[src/rtl/fetch_pkg.sv]
// Shared widths, HALT opcode and the {addr, instr} entry type for the fetch unit.
package fetch_pkg;

   localparam int unsigned ADDR_W = 10;
   localparam int unsigned DATA_W = 16;
   localparam logic [3:0]  OPC_HALT = 4'hF;

   typedef struct packed {
      logic [ADDR_W-1:0] addr;
      logic [DATA_W-1:0] instr;
   } fetch_entry_t;

endpackage

[src/rtl/instr_fetch_if.sv]
// Fetch-unit bus: InstrMem read port, redirect input and decode-side valid/ready output.
interface instr_fetch_if;
   import fetch_pkg::*;

   logic [ADDR_W-1:0] imem_addr;
   logic [DATA_W-1:0] imem_rdata;
   logic              redirect_valid;
   logic [ADDR_W-1:0] redirect_pc;
   logic              out_valid;
   logic              out_ready;
   logic [DATA_W-1:0] out_instr;
   logic [ADDR_W-1:0] out_pc;
   logic              halted;

   modport master (
      output imem_addr,
      input  imem_rdata,
      input  redirect_valid,
      input  redirect_pc,
      output out_valid,
      input  out_ready,
      output out_instr,
      output out_pc,
      output halted
   );

   modport slave (
      input  imem_addr,
      output imem_rdata,
      output redirect_valid,
      output redirect_pc,
      input  out_valid,
      output out_ready,
      input  out_instr,
      input  out_pc,
      input  halted
   );

endinterface

[src/rtl/fetch_fifo2.sv]
// Two-entry synchronous FIFO of fetch entries; entry 0 is always the head.
module fetch_fifo2
   import fetch_pkg::*;
(
   input  logic         clk,
   input  logic         rst,
   input  logic         push_i,
   input  fetch_entry_t push_data_i,
   input  logic         pop_i,
   input  logic         flush_i,
   output logic [1:0]   count_o,
   output fetch_entry_t head_o
);

   fetch_entry_t e0_q, e0_d, e1_q, e1_d;
   logic [1:0]   cnt_q, cnt_d;
   logic         pop_eff;

   assign pop_eff = pop_i && (cnt_q != 2'd0);

   always_comb begin
      e0_d  = e0_q;
      e1_d  = e1_q;
      cnt_d = cnt_q;
      if (flush_i) begin
         cnt_d = 2'd0;
      end else begin
         case ({push_i, pop_eff})
            2'b10: begin
               if (cnt_q == 2'd0) e0_d = push_data_i;
               else               e1_d = push_data_i;
               cnt_d = cnt_q + 2'd1;
            end
            2'b01: begin
               e0_d  = e1_q;
               cnt_d = cnt_q - 2'd1;
            end
            2'b11: begin
               // Full FIFO: shift and refill the tail in the same edge.
               if (cnt_q == 2'd2) begin
                  e0_d = e1_q;
                  e1_d = push_data_i;
               end else begin
                  e0_d = push_data_i;
               end
            end
            default: ;
         endcase
      end
   end

   always_ff @(posedge clk) begin
      if (rst) begin
         e0_q  <= '0;
         e1_q  <= '0;
         cnt_q <= 2'd0;
      end else begin
         e0_q  <= e0_d;
         e1_q  <= e1_d;
         cnt_q <= cnt_d;
      end
   end

   assign count_o = cnt_q;
   assign head_o  = e0_q;

endmodule

[src/rtl/instr_fetch.sv]
// Instruction fetch unit: issues InstrMem reads, buffers {pc, instr} for decode, handles redirect.
// Optional HALT-opcode stop is enabled by defining IFETCH_HALT_EN.
module instr_fetch
   import fetch_pkg::*;
#(
   parameter logic [ADDR_W-1:0] RESET_PC = '0
) (
   input logic           clk,
   input logic           rst,
   instr_fetch_if.master bus
);

   logic [ADDR_W-1:0] pc_q, pc_d, pend_pc_q, pend_pc_d, issue_addr;
   logic              pend_q, pend_d, halted_q, halted_d;
   logic              redirect, pop, push, credit, issue;
   logic [1:0]        count;
   logic [2:0]        occ;
   fetch_entry_t      head, cap;

   assign redirect   = bus.redirect_valid;
   assign pop        = bus.out_valid && bus.out_ready;
   assign issue_addr = redirect ? bus.redirect_pc : pc_q;

   // Slots committed next cycle: buffered plus in-flight, minus the one leaving now.
   assign occ    = {1'b0, count} + {2'b00, pend_q};
   assign credit = (occ - {2'b00, pop}) < 3'd2;
   assign issue  = redirect || (!halted_q && credit);
   assign push   = pend_q && !redirect && !halted_q;
   assign cap    = '{addr: pend_pc_q, instr: bus.imem_rdata};

   always_comb begin
      pc_d      = issue ? issue_addr + ADDR_W'(1) : pc_q;
      pend_d    = issue;
      pend_pc_d = issue ? issue_addr : pend_pc_q;
   end

`ifdef IFETCH_HALT_EN
   always_comb begin
      halted_d = halted_q;
      if (redirect)                                             halted_d = 1'b0;
      else if (push && (bus.imem_rdata[DATA_W-1 -: 4] == OPC_HALT)) halted_d = 1'b1;
   end
`else
   assign halted_d = 1'b0;
`endif

   always_ff @(posedge clk) begin
      if (rst) begin
         pc_q      <= RESET_PC;
         pend_q    <= 1'b0;
         pend_pc_q <= '0;
         halted_q  <= 1'b0;
      end else begin
         pc_q      <= pc_d;
         pend_q    <= pend_d;
         pend_pc_q <= pend_pc_d;
         halted_q  <= halted_d;
      end
   end

   fetch_fifo2 u_fifo (
      .clk         (clk),
      .rst         (rst),
      .push_i      (push),
      .push_data_i (cap),
      .pop_i       (pop),
      .flush_i     (redirect),
      .count_o     (count),
      .head_o      (head)
   );

   assign bus.imem_addr = issue_addr;
   assign bus.out_valid = (count != 2'd0);
   assign bus.out_pc    = head.addr;
   assign bus.out_instr = head.instr;
   assign bus.halted    = halted_q;

endmodule

[src/flat_wrapper.sv]
// flat-port wrapper written by rule: the top's interface ports become plain ports
module instr_fetch_flat import fetch_pkg::*;
#(
   parameter logic [ADDR_W-1:0] RESET_PC = '0
)
  (clk, rst, bus_imem_addr, bus_imem_rdata, bus_redirect_valid, bus_redirect_pc, bus_out_valid, bus_out_ready, bus_out_instr, bus_out_pc, bus_halted);
  instr_fetch_if bus_i ();
  input logic clk;
  input logic rst;
  output wire logic [$bits(bus_i.imem_addr)-1:0] bus_imem_addr;
  input wire logic [$bits(bus_i.imem_rdata)-1:0] bus_imem_rdata;
  input wire logic [$bits(bus_i.redirect_valid)-1:0] bus_redirect_valid;
  input wire logic [$bits(bus_i.redirect_pc)-1:0] bus_redirect_pc;
  output wire logic [$bits(bus_i.out_valid)-1:0] bus_out_valid;
  input wire logic [$bits(bus_i.out_ready)-1:0] bus_out_ready;
  output wire logic [$bits(bus_i.out_instr)-1:0] bus_out_instr;
  output wire logic [$bits(bus_i.out_pc)-1:0] bus_out_pc;
  output wire logic [$bits(bus_i.halted)-1:0] bus_halted;
  assign bus_imem_addr = bus_i.imem_addr;
  assign bus_i.imem_rdata = bus_imem_rdata;
  assign bus_i.redirect_valid = bus_redirect_valid;
  assign bus_i.redirect_pc = bus_redirect_pc;
  assign bus_out_valid = bus_i.out_valid;
  assign bus_i.out_ready = bus_out_ready;
  assign bus_out_instr = bus_i.out_instr;
  assign bus_out_pc = bus_i.out_pc;
  assign bus_halted = bus_i.halted;
  instr_fetch #(.RESET_PC(RESET_PC)) u_core (.clk(clk), .rst(rst), .bus(bus_i));
endmodule
[config.mk]
export PLATFORM = asap7
export DESIGN_NAME = instr_fetch_flat
export DESIGN_NICKNAME = d
export VERILOG_FILES = /design/src/rtl/fetch_pkg.sv /design/src/rtl/instr_fetch_if.sv /design/src/rtl/fetch_fifo2.sv /design/src/rtl/instr_fetch.sv /design/src/flat_wrapper.sv
export SDC_FILE = /design/constraint.sdc
export NUM_CORES = 1
export LEC_CHECK = 0
export ABC_CLOCK_PERIOD_IN_PS = 461
export BUFFER_PORTS_ARGS = -buffer_cell BUFx2_ASAP7_75t_R
export CAP_MARGIN = 20
export CORE_ASPECT_RATIO = 1.4
export CORE_MARGIN = 0.75
export CORE_UTILIZATION = 41
export CORNER = TC
export DETAILED_ROUTE_END_ITERATION = 10
export GPL_TIMING_DRIVEN = 0
export HOLD_SLACK_MARGIN = 5.0
export PLACE_DENSITY = 0.74
export SLEW_MARGIN = 20
export SYNTH_ARGS = -nofsm -noshare
export SYNTH_HDL_FRONTEND = slang
export SYNTH_HIERARCHICAL = 1
export SYNTH_MINIMUM_KEEP_SIZE = 0
export SYNTH_SLANG_ARGS = --single-unit
[constraint.sdc]
# times in ps, capacitances in fF
create_clock -name clk -period 461 [get_ports clk]
set_clock_uncertainty 20 [all_clocks]
set_input_delay 23.05 -clock clk [delete_from_list [all_inputs] [get_ports clk]]
set_output_delay 23.05 -clock clk [all_outputs]
set_load 2 [all_outputs]
=== After elaboration in Yosys (flattened, before gate mapping) ===
Cells that the tools add are included.

* Output and inout bits: 38
* Register bits: 75
* Input port bits: 30

* Muxes and demuxes: 8
* Eq/ne operators: 7
* Order comparisons: 1
* $add $sub $neg: 5
* Reduce and logical (&&, ||, !) cells: 13
* Bitwise logic cells: 1

{| class="wikitable"
|+ Operators by type and width
! operator !! count
|-
| $mux W26 || 4
|-
| $pmux W26 S3 || 1
|-
| $pmux W26 S2 || 1
|-
| $add A10 B1 Y10 const B || 1
|-
| $mux W10 || 1
|-
| $eq A2 B2 Y1 const B || 3
|-
| $ne A2 B2 Y1 const B || 3
|-
| $reduce_bool A2 Y1 || 3
|-
| $pmux W2 S2 || 1
|-
| $reduce_and A4 Y1 || 1
|-
| $add A2 B1 Y3 || 1
|-
| $logic_and A1 B1 Y1 || 3
|-
| $lt A3 B2 Y1 const B || 1
|-
| $reduce_and A3 Y1 || 1
|-
| $reduce_bool A3 Y1 || 1
|-
| $sub A3 B1 Y3 || 1
|-
| $add A2 B1 Y2 const B || 1
|-
| $eq A2 B1 Y1 const B || 1
|-
| $logic_not A2 Y1 || 1
|-
| $reduce_or A2 Y1 || 1
|-
| $sub A2 B1 Y2 const B || 1
|-
| $logic_not A1 Y1 || 1
|-
| $logic_or A1 B1 Y1 || 1
|-
| $not A1 Y1 || 1
|}

=== Longest topological paths before layout ===
Gate-level depths: netlist of run 1.

* Depth after elaboration: 6
* Gate-level depth with buffers: 11
* Gate-level depth less buffers: 7

=== Modules after synthesis ===
Netlist of run 1, hierarchy kept.

{| class="wikitable"
|+ By module, submodules not included
! module !! area each (µm²) !! instances !! cells an instance !! seq. area each (µm²)
|-
| fetch_fifo2 || 43.725 || 1 || 348 || 15.746
|-
| instr_fetch || 18.852 || 1 || 154 || 6.124
|}

=== Least setup slack after synthesis of run 1 ===
No wires, ideal clock.

* Path kind: register -> register
* Start point: register u_core.u_fifo.cnt_q[1] (netlist: u_core/u_fifo/count_o[1])
* End point: register u_core/u_fifo/e1_q[0] (netlist name)
* Stages on the path, launching flop included: 12
* Setup slack: 56.2 ps
* Buffers on the path: 4
* Data required time: 420.9 ps
* Arrival: 364.7 ps
* Cell sequence: DFFHQNx1 -> BUFx2 -> BUFx2 -> INVx1 -> OR2x2 -> AND2x2 -> INVx1 -> OA211x2 -> BUFx6f -> NAND2x2 -> BUFx2 -> OA211x2

* Word-level cells in the longest chain between the ends: 6
* Elaborated cells on any way between the ends: 12
* Classes of those cells: 5 x eq/ne; 1 x mux; 6 x reduce/logical

{| class="wikitable"
|+ RTL lines
! what !! line !! text
|-
| start: declaration || fetch_fifo2.sv:16 || <nowiki>logic [1:0] cnt_q, cnt_d;</nowiki>
|-
| start signal: assignment || fetch_fifo2.sv:60 || <nowiki>cnt_q <= cnt_d;</nowiki>
|-
| $reduce_bool A2 Y1 (*) || instr_fetch.sv:73 || <nowiki>assign bus.out_valid = (count != 2'd0);</nowiki>
|-
| net bus_out_valid || flat_wrapper.sv:14 || <nowiki>output wire logic [$bits(bus_i.out_valid)-1:0] bus_out_valid;</nowiki>
|-
| $logic_and A1 B1 Y1 (*) || instr_fetch.sv:21 || <nowiki>assign pop = bus.out_valid && bus.out_ready;</nowiki>
|-
| net u_core.pop || instr_fetch.sv:15 || <nowiki>logic redirect, pop, push, credit, issue;</nowiki>
|-
| $logic_and A1 B1 Y1 (*) || fetch_fifo2.sv:19 || <nowiki>assign pop_eff = pop_i && (cnt_q != 2'd0);</nowiki>
|-
| $eq A2 B2 Y1 || fetch_fifo2.sv:28 || <nowiki>case ({push_i, pop_eff})</nowiki>
|-
| $ne A2 B2 Y1 (no line) or $reduce_bool A2 Y1 (tied branches) || - ||
|-
| $reduce_and A4 Y1 (no line) || - ||
|-
| end signal: assignment || fetch_fifo2.sv:55 || <nowiki>e1_q <= '0;</nowiki>
|-
| end signal: assignment || fetch_fifo2.sv:59 || <nowiki>e1_q <= e1_d;</nowiki>
|-
| end: declaration || fetch_fifo2.sv:15 || <nowiki>fetch_entry_t e0_q, e0_d, e1_q, e1_d;</nowiki>
|}

The timed path passes the listed nets; every way through them passes the cells marked *.
A chain may end at the register's enable or synchronous reset.

=== Worst setup path in the final report of run 1 ===
* Start point: register u_core.u_fifo.cnt_q[1] (netlist: u_core/u_fifo/count_o[1])
* End point: register u_core/u_fifo/e1_q[15] (netlist name)

* Word-level cells in the longest chain between the ends: 6
* Elaborated cells on any way between the ends: 12
* Classes of those cells: 5 x eq/ne; 1 x mux; 6 x reduce/logical

{| class="wikitable"
|+ RTL lines
! what !! line
|-
| $reduce_bool A2 Y1 (*) || instr_fetch.sv:73
|-
| $logic_and A1 B1 Y1 (*) || instr_fetch.sv:21
|-
| net u_core.pop || instr_fetch.sv:15
|-
| $logic_and A1 B1 Y1 (*) || fetch_fifo2.sv:19
|-
| $eq A2 B2 Y1 || fetch_fifo2.sv:28
|-
| $ne A2 B2 Y1 (no line) or $reduce_bool A2 Y1 (tied branches) || -
|-
| $reduce_and A4 Y1 (no line) || -
|}

Marked as above.

==> reports/results.txt, run 1 <==
status: finished clean
clock root cell: BUFx4
share of layout cells above drive strength 1: 0.4436
share of Yosys cell area claimed by the top area cell type: 0.3495
clock-pin slew on the worst setup and hold paths: 25 ps
final setup vio count: 0
Net Sw Frac: 0.2572
CTS resizes: 0
CP max FO: 10
final worst-path setup slack: 13.97 ps
gr ovfl total: 0
CP startpoint: u_core/u_fifo/count_o[1]$_SDFFE_PP0P_
switching power: 0.1189 mW
Comb power frac: 0.177
final hold vios: 0
post-DP HPWL: 990.8 µm
fin cells: 735
number of distinct library cells after synthesis: 39
# IOs: 68
DRT iter0 DRCs: 100
Pwr Total: 0.4622 mW
initial core utilization: 0.4196
Post-Synthesis Cells: 502
RSZ-0062 raised after global routing: no
CTS tree: done
synthesis-to-finish area growth: 21.86%
Int Power: 0.3433 mW
Post-Syn Area: 62.58 µm²
CP Launch Type: register
ranking of synthesized cells by area: DFFHQNx1 35%, OA211x2 9.9%, AOI221x1 8.5%, INVx1 7.0%, NAND2x1 6.0%
Total Routing Usage GR: 0.08543
largest net degree at the start of global routing: 14
Seq pwr share: 0.449
Power per Cell Area: 6062 nW/µm²
CP Capture Type: register
commonest cells in the netlist: 100 x INVx1, 75 x DFFHQNx1, 53 x OA211x2
post-placement cell area: 70.41 µm²
final hold slack: 7.046 ps
Reg2Reg Depth: 12
post-route ant nets: 0
fin crit period: 447.0 ps
FF+latch count, synth: 75
Pins Over Slew Limit: 0
clock power share: 0.374
clock buffer count from CTS: 9
DRC viols: 0
YS warnings: 34
pre-CTS setup slack: 22.02 ps
Crit path arrival time: 482 ps
first-pass GRT wire length: 2.148 mm
maximum vdd drop: 3138 µV
R2R Path Start: u_core/u_fifo/count_o[1]$_SDFFE_PP0P_
reg2reg end: u_core/u_fifo/e1_q[15]$_SDFFE_PP0P_
Slew @ Worst Pin: 71.09 ps
vias in the first global route: 4759
total wire length: 1.334 mm
register-to-register setup slack: 14 ps
fraction of registers with async set/reset: 0
worst setup path endpoint: u_core/u_fifo/e1_q[15]$_SDFFE_PP0P_
vias: 4868
total negative setup slack: 0 ps
input/output buffers: 65
GP Congestion: 0.5638
# rows: 53
die area: 192.5 µm²
clk buf depth: 2
critical path class: register to register
most common cell in the netlist: INVx1
final core occ: 0.5113
normalized max-slew margin: 0.7778
H-Tree Depth: 3
Final Cell Area: 76.25 µm²
vias per cell: 6.623
max cap viols: 0
CORE AREA: 149.1 µm²
fmax: 2237 MHz
height of the die: 16.12 µm
syn_nets: 532
Synth area leader: DFFHQNx1
Leakage Power: 67.62 nW
routed wire length per instance: 1.815 µm
Synth Flop Type: DFFHQNx1
Post-layout nets: 654
Worst-Skew Late Latency: 64 ps
Die Wd: 11.94 µm
Antenna Cells: 0
Syn Area/Cell: 0.1247 µm²
Tcrit/Tclk final: 0.9697
clock sink count: 75
Worst EP required: 496 ps
Placed Cells: 673
First-pass DRT Iterations: 3
Hold Path Class: input port to register
sequential fraction of the synthesis area: 0.3495
[cell usage in the layout, fill, tap and decap left out, drive strengths merged, types with 2 or more instances in the layout]
| cell type | count |
|---|---|
| BUF | 171 |
| AND4 | 17 |
| NOR2 | 12 |
| OR2 | 17 |
| AOI221 | 26 |
| AOI21 | 5 |
| AO32 | 2 |
| AOI22 | 2 |
| OR3 | 4 |
| OA21 | 2 |
| INV | 103 |
| AND3 | 7 |
| XOR2 | 4 |
| AND2 | 5 |
| DFFHQN | 75 |
| OR4 | 16 |
| XNOR2 | 2 |
| OA211 | 53 |
| NAND2 | 45 |
| OA22 | 16 |
| AO21 | 38 |
[power by group through the flow]
stage               sequential, mW  combinational, mW  clock (mW)
CTS                          0.208             0.0816       0.174
finish                       0.207             0.0819       0.173
detailed placement           0.216             0.0752           0
floorplan                    0.215             0.0564           0
global route                 0.208             0.0858       0.180
global placement             0.216             0.0742           0
[layout make-up]
class                           instances  area (µm²)
Fill cell                             758       72.89
Multi-Input combinational cell        279       32.05
Sequential cell                        75       21.87
Timing Repair Buffer                  111       8.106
Inverter                              101       4.432
Buffer                                 46       4.184
Tap cell                              106       3.091
Clock buffer                           14       2.274
Clock inverter                          2      0.2041
Tie cell                                1     0.04374
[layer usage]
metal / GRT usage / wire (µm)
M3: 0.1896 / 717
M5: 0.02730 / 45
M7: 0 / 0
M2: 0.1745 / 481
M4: 0.01963 / 89
M6: 0 / 0
[timing repair]
item	4_1_cts	5_1_grt
endpoints found under the setup margin	0	1
endpoints found under the hold margin	42	1
hold buffers	44	1
setup buffers	0	1
[flip-flops by register name, indices dropped and copies added, names as in the netlist]
| signal | flops |
|---|---|
| u_core/u_fifo/head_o | 26 |
| u_core/u_fifo/e1_q | 26 |
| u_core/u_fifo/count_o | 2 |
| u_core/pc_q | 10 |
| u_core/pend_pc_q | 10 |
| u_core/pend_q | 1 |
[critical path, cell delays in order, from the launching register on]
cell and delay [ps]:
DFFHQNx1 62, BUFx2 38, BUFx2 39, INVx1 31, OR2x2 30, AND2x2 31
INVx1 18, OA211x2 36, BUFx6f 23, NAND2x2 21, BUFx2 36, OA211x2 32
BUFx2 17
[worst min-delay path by stage]
stage,startpoint,end,slack [ps],cells past startpoint
floorplan,bus_redirect_valid,u_core/u_fifo/count_o[1]$_SDFFE_PP0P_,16,2
global placement,rst,u_core/pc_q[0]$_SDFFE_PP0P_,27,2
detailed placement,rst,u_core/pc_q[4]$_SDFFE_PP0P_,27,2
CTS,bus_redirect_valid,u_core/u_fifo/count_o[1]$_SDFFE_PP0P_,5,5
global route,bus_imem_rdata[14],u_core/u_fifo/e1_q[14]$_SDFFE_PP0P_,5,4
finish,bus_imem_rdata[14],u_core/u_fifo/e1_q[14]$_SDFFE_PP0P_,7,4
[cells by family after synthesis]
group                     Yosys count  synth area share
and+or+nand+nor                   125            0.1920
DFF                                75            0.3495
xor gates and xnor gates            6           0.01561
AOI/OAI and AO/OA                 148            0.3045
buffers and inverters             147            0.1377
other                               1         0.0006990
Note: power is estimated with default switching activity, not from simulation.
==> run 2: changes to the inputs <==
--- a/config.mk
+++ b/config.mk
@@ -5,6 +5,7 @@
 export SDC_FILE = /design/constraint.sdc
 export NUM_CORES = 1
 export LEC_CHECK = 0
+export ABC_AREA = 1
 export ABC_CLOCK_PERIOD_IN_PS = 461
 export BUFFER_PORTS_ARGS = -buffer_cell BUFx2_ASAP7_75t_R
 export CAP_MARGIN = 20
@@ -15,7 +16,7 @@
 export DETAILED_ROUTE_END_ITERATION = 10
 export GPL_TIMING_DRIVEN = 0
 export HOLD_SLACK_MARGIN = 5.0
-export PLACE_DENSITY = 0.74
+export PLACE_DENSITY = 0.73
 export SLEW_MARGIN = 20
 export SYNTH_ARGS = -nofsm -noshare
 export SYNTH_HDL_FRONTEND = slang
==> reports/results.txt, run 2 <==
status: finished clean
Pins Over Slew Limit: 0 (unchanged)
share of layout cells above drive strength 1: 0.3867 (-0.05688)
fill cell total of the finished layout: 988 (+30%)
height of the die: 17.81 µm (+10%)
clock power share: 0.329 (-0.045)
vias per cell: 6.072 (-8.3%)
max cap viols: 0 (unchanged)
clk buf depth: 2 (unchanged)
Worst EP required: 493 ps (-3 ps)
most common cell in the netlist: OAI21x1
GP Congestion: 0.5425 (-3.8%)
register-to-register setup slack: 19 ps (+5 ps)
fmax: 2260 MHz (+1.0%)
Post-layout nets: 806 (+23%)
commonest cells in the netlist: 111 x OAI21x1, 96 x AOI21x1, 76 x INVx1
most frequent cells in the layout: 166 x BUFx2, 111 x OAI21x1, 96 x AOI21x1
register area: 21.87 µm² (unchanged)
syn_nets: 651 (+22%)
crit-path max cell delay: 57 ps (-5 ps)
routed wire length per instance: 1.617 µm (-11%)
FF+latch count, synth: 75 (unchanged)
Net Sw Frac: 0.3050 (+0.04777)
Int Power: 0.3187 mW (-7.2%)
vias: 5471 (+12%)
Total Routing Usage GR: 0.08012 (-0.005312)
First-pass DRT Iterations: 3 (unchanged)
Post-Synthesis Cells: 621 (+24%)
gr ovfl total: 0 (unchanged)
crit path cell chain: BUFx6f -> INVx3 -> BUFx3 -> OR2x2 -> AND2x2 -> INVx1 -> NOR2x2 -> INVx2 -> BUFx2 -> NAND3x1 -> BUFx2 -> AOI21x1
switching power: 0.1399 mW (+18%)
RSZ-0062 raised after global routing: no
H-Tree Depth: 3 (unchanged)
ranking of synthesized cells by area: DFFHQNx1 28%, OAI21x1 17%, AOI21x1 14%, NAND3x1 6.2%, NOR2x1 5.6%
final setup vio count: 0 (unchanged)
total wire length: 1.457 mm (+9.2%)
Syn Area/Cell: 0.1254 µm² (+0.60%)
Die Wd: 13.15 µm (+10%)
post-route ant nets: 0 (unchanged)
number of distinct library cells after synthesis: 31 (-21%)
pre-CTS setup slack: -17.27 ps (-39.29 ps)
Crit path arrival time: 475 ps (-8 ps)
largest net degree at the start of global routing: 21 (+7)
Leakage Power: 81.29 nW (+20%)
CP Launch Type: register
CORE AREA: 188.1 µm² (+26%)
critical path class: register to register
YS warnings: 34 (unchanged)
clock root cell: BUFx4
slowest CP cell: DFFHQNx1
Final Cell Area: 94.25 µm² (+24%)
share of Yosys cell area claimed by the top area cell type: 0.2808 (-0.06864)
input/output buffers: 66 (+1.5%)
die area: 234.1 µm² (+22%)
first-pass GRT wire length: 2.461 mm (+15%)
Hold Path Class: input port to register
Tcrit/Tclk final: 0.9597 (-0.01004)
# rows: 60 (+13%)
post-DP HPWL: 1.066 mm (+7.6%)
Worst-Skew Late Latency: 66 ps (+2 ps)
commonest non-fill, non-tap cell in the layout: BUFx2
CP max FO: 20 (+10)
Seq pwr share: 0.446 (-0.003)
DRC viols: 0 (unchanged)
Synth Flop Type: DFFHQNx1
Power per Cell Area: 4866 nW/µm² (-20%)
clock buffer count from CTS: 9 (unchanged)
initial core utilization: 0.4140 (-0.005556)
area of the multi-input gates: 48.01 µm² (+50%)
Comb power frac: 0.225 (+0.048)
CTS tree: done
final hold vios: 0 (unchanged)
normalized max-slew margin: 0.6765 (-0.1013)
vias in the first global route: 5504 (+16%)
sequential fraction of the synthesis area: 0.2808 (-0.06864)
final worst-path setup slack: 18.59 ps (+4.626 ps)
fraction of registers with async set/reset: 0 (unchanged)
maximum vdd drop: 1587 µV (-49%)
# IOs: 68 (unchanged)
Antenna Cells: 0 (unchanged)
Slew @ Worst Pin: 103.5 ps (+32.41 ps)
post-placement cell area: 86.18 µm² (+22%)
clock-pin slew on the worst setup and hold paths: 27 ps (+2 ps)
clock sink count: 75 (unchanged)
CP Capture Type: register
synthesis-to-finish area growth: 21.03%
Crit path top cell by count: BUFx2
fin crit period: 442.4 ps (-4.626 ps)
Synth area leader: DFFHQNx1
Post-Syn Area: 77.87 µm² (+24%)
DRT iter0 DRCs: 59 (-41%)
run 2: what timing repair did:
action / 4_1_cts / 5_1_grt
setup buffers: 2 / 0
hold buffers: 77 / 0
hold endpoints to repair: 61 / 0
pin swaps: 1 / 0
setup endpoints to repair: 30 / 7
resized for setup: 2 / 1
run 2: final timing paths:
check / start / to / depth (start not counted)
worst max register to register: u_core/u_fifo/count_o[0]$_SDFFE_PP0P_ / u_core/u_fifo/e1_q[12]$_SDFFE_PP0P_ / 12
worst min-delay path: bus_redirect_pc[8] / u_core/pc_q[8]$_SDFFE_PP0P_ / 6
worst min register to register: u_core/pend_pc_q[9]$_SDFFE_PP0P_ / u_core/pend_pc_q[9]$_SDFFE_PP0P_ / 1
worst max-delay path: u_core/u_fifo/count_o[0]$_SDFFE_PP0P_ / u_core/u_fifo/e1_q[12]$_SDFFE_PP0P_ / 12
run 2: worst max-delay path: cells and delay by family (launching register included):
family,cells,cell delay (ps)
AO/OA/AOI/OAI,1,11
flip-flops,1,57
AND/OR/NAND/NOR,4,114
buffers and inverters,7,218
run 2: cells by family (layout without fill, tap and decap cells):
| kind of cell | Yosys count | count (layout) | share of synthesized area |
|---|---|---|---|
| AO/OA/AOI/OAI | 238 | 238 | 0.3520 |
| buffers and inverters | 126 | 286 | 0.1020 |
| AND/OR/NAND/NOR | 175 | 175 | 0.2520 |
| flip-flops | 75 | 75 | 0.2808 |
| XOR/XNOR | 6 | 6 | 0.01254 |
| other | 1 | 1 | 0.0005617 |
run 2: power by group through the flow:
stage | Sequential (mW) | Clock (mW) | Combinational [mW]
2_1_floorplan | 0.212 | 0 | 0.0735
3_3_place_gp | 0.213 | 0 | 0.0927
3_5_place_dp | 0.213 | 0 | 0.0931
4_1_cts | 0.205 | 0.152 | 0.104
5_1_grt | 0.205 | 0.158 | 0.109
6_report | 0.205 | 0.151 | 0.103
run 2: per-stage QoR:
stage	utilization	hold slack, ps	cells	setup TNS, ps	power [mW]
floorplan	-	12.28	621	0	0.2859
global placement	0.4582	39.09	807	-320.2	0.3054
detailed placement	0.4582	38.80	807	-315.8	0.3060
CTS	0.5010	5.524	901	0	0.4607
global route	0.5011	7.632	901	0	0.4719
finish	0.5011	8.119	901	0	0.4586
run 2: cell type report:
cell class | count | area share
Inverter | 84 | 0.04115
Clock buffer | 11 | 0.01655
Clock inverter | 5 | 0.007271
Multi-Input combinational cell | 419 | 0.5094
Timing Repair Buffer | 145 | 0.1131
Buffer | 41 | 0.04285
Sequential cell | 75 | 0.2321
Tie cell | 1 | 0.0004641
Tap cell | 120 | 0.03713
run 2: per-layer routing:
| metal | share of wire | vias up | wire length, µm | track usage |
|---|---|---|---|---|
| M7 | 0 | - | 0 | 0 |
| M1 | - | 2320 | - | - |
| M3 | 0.55 | 185 | 797 | 0.1804 |
| M4 | 0.058 | 38 | 84 | 0.01935 |
| M5 | 0.021 | 0 | 30 | 0.02199 |
| M6 | 0 | 0 | 0 | 0 |
| M2 | 0.37 | 2928 | 545 | 0.1644 |
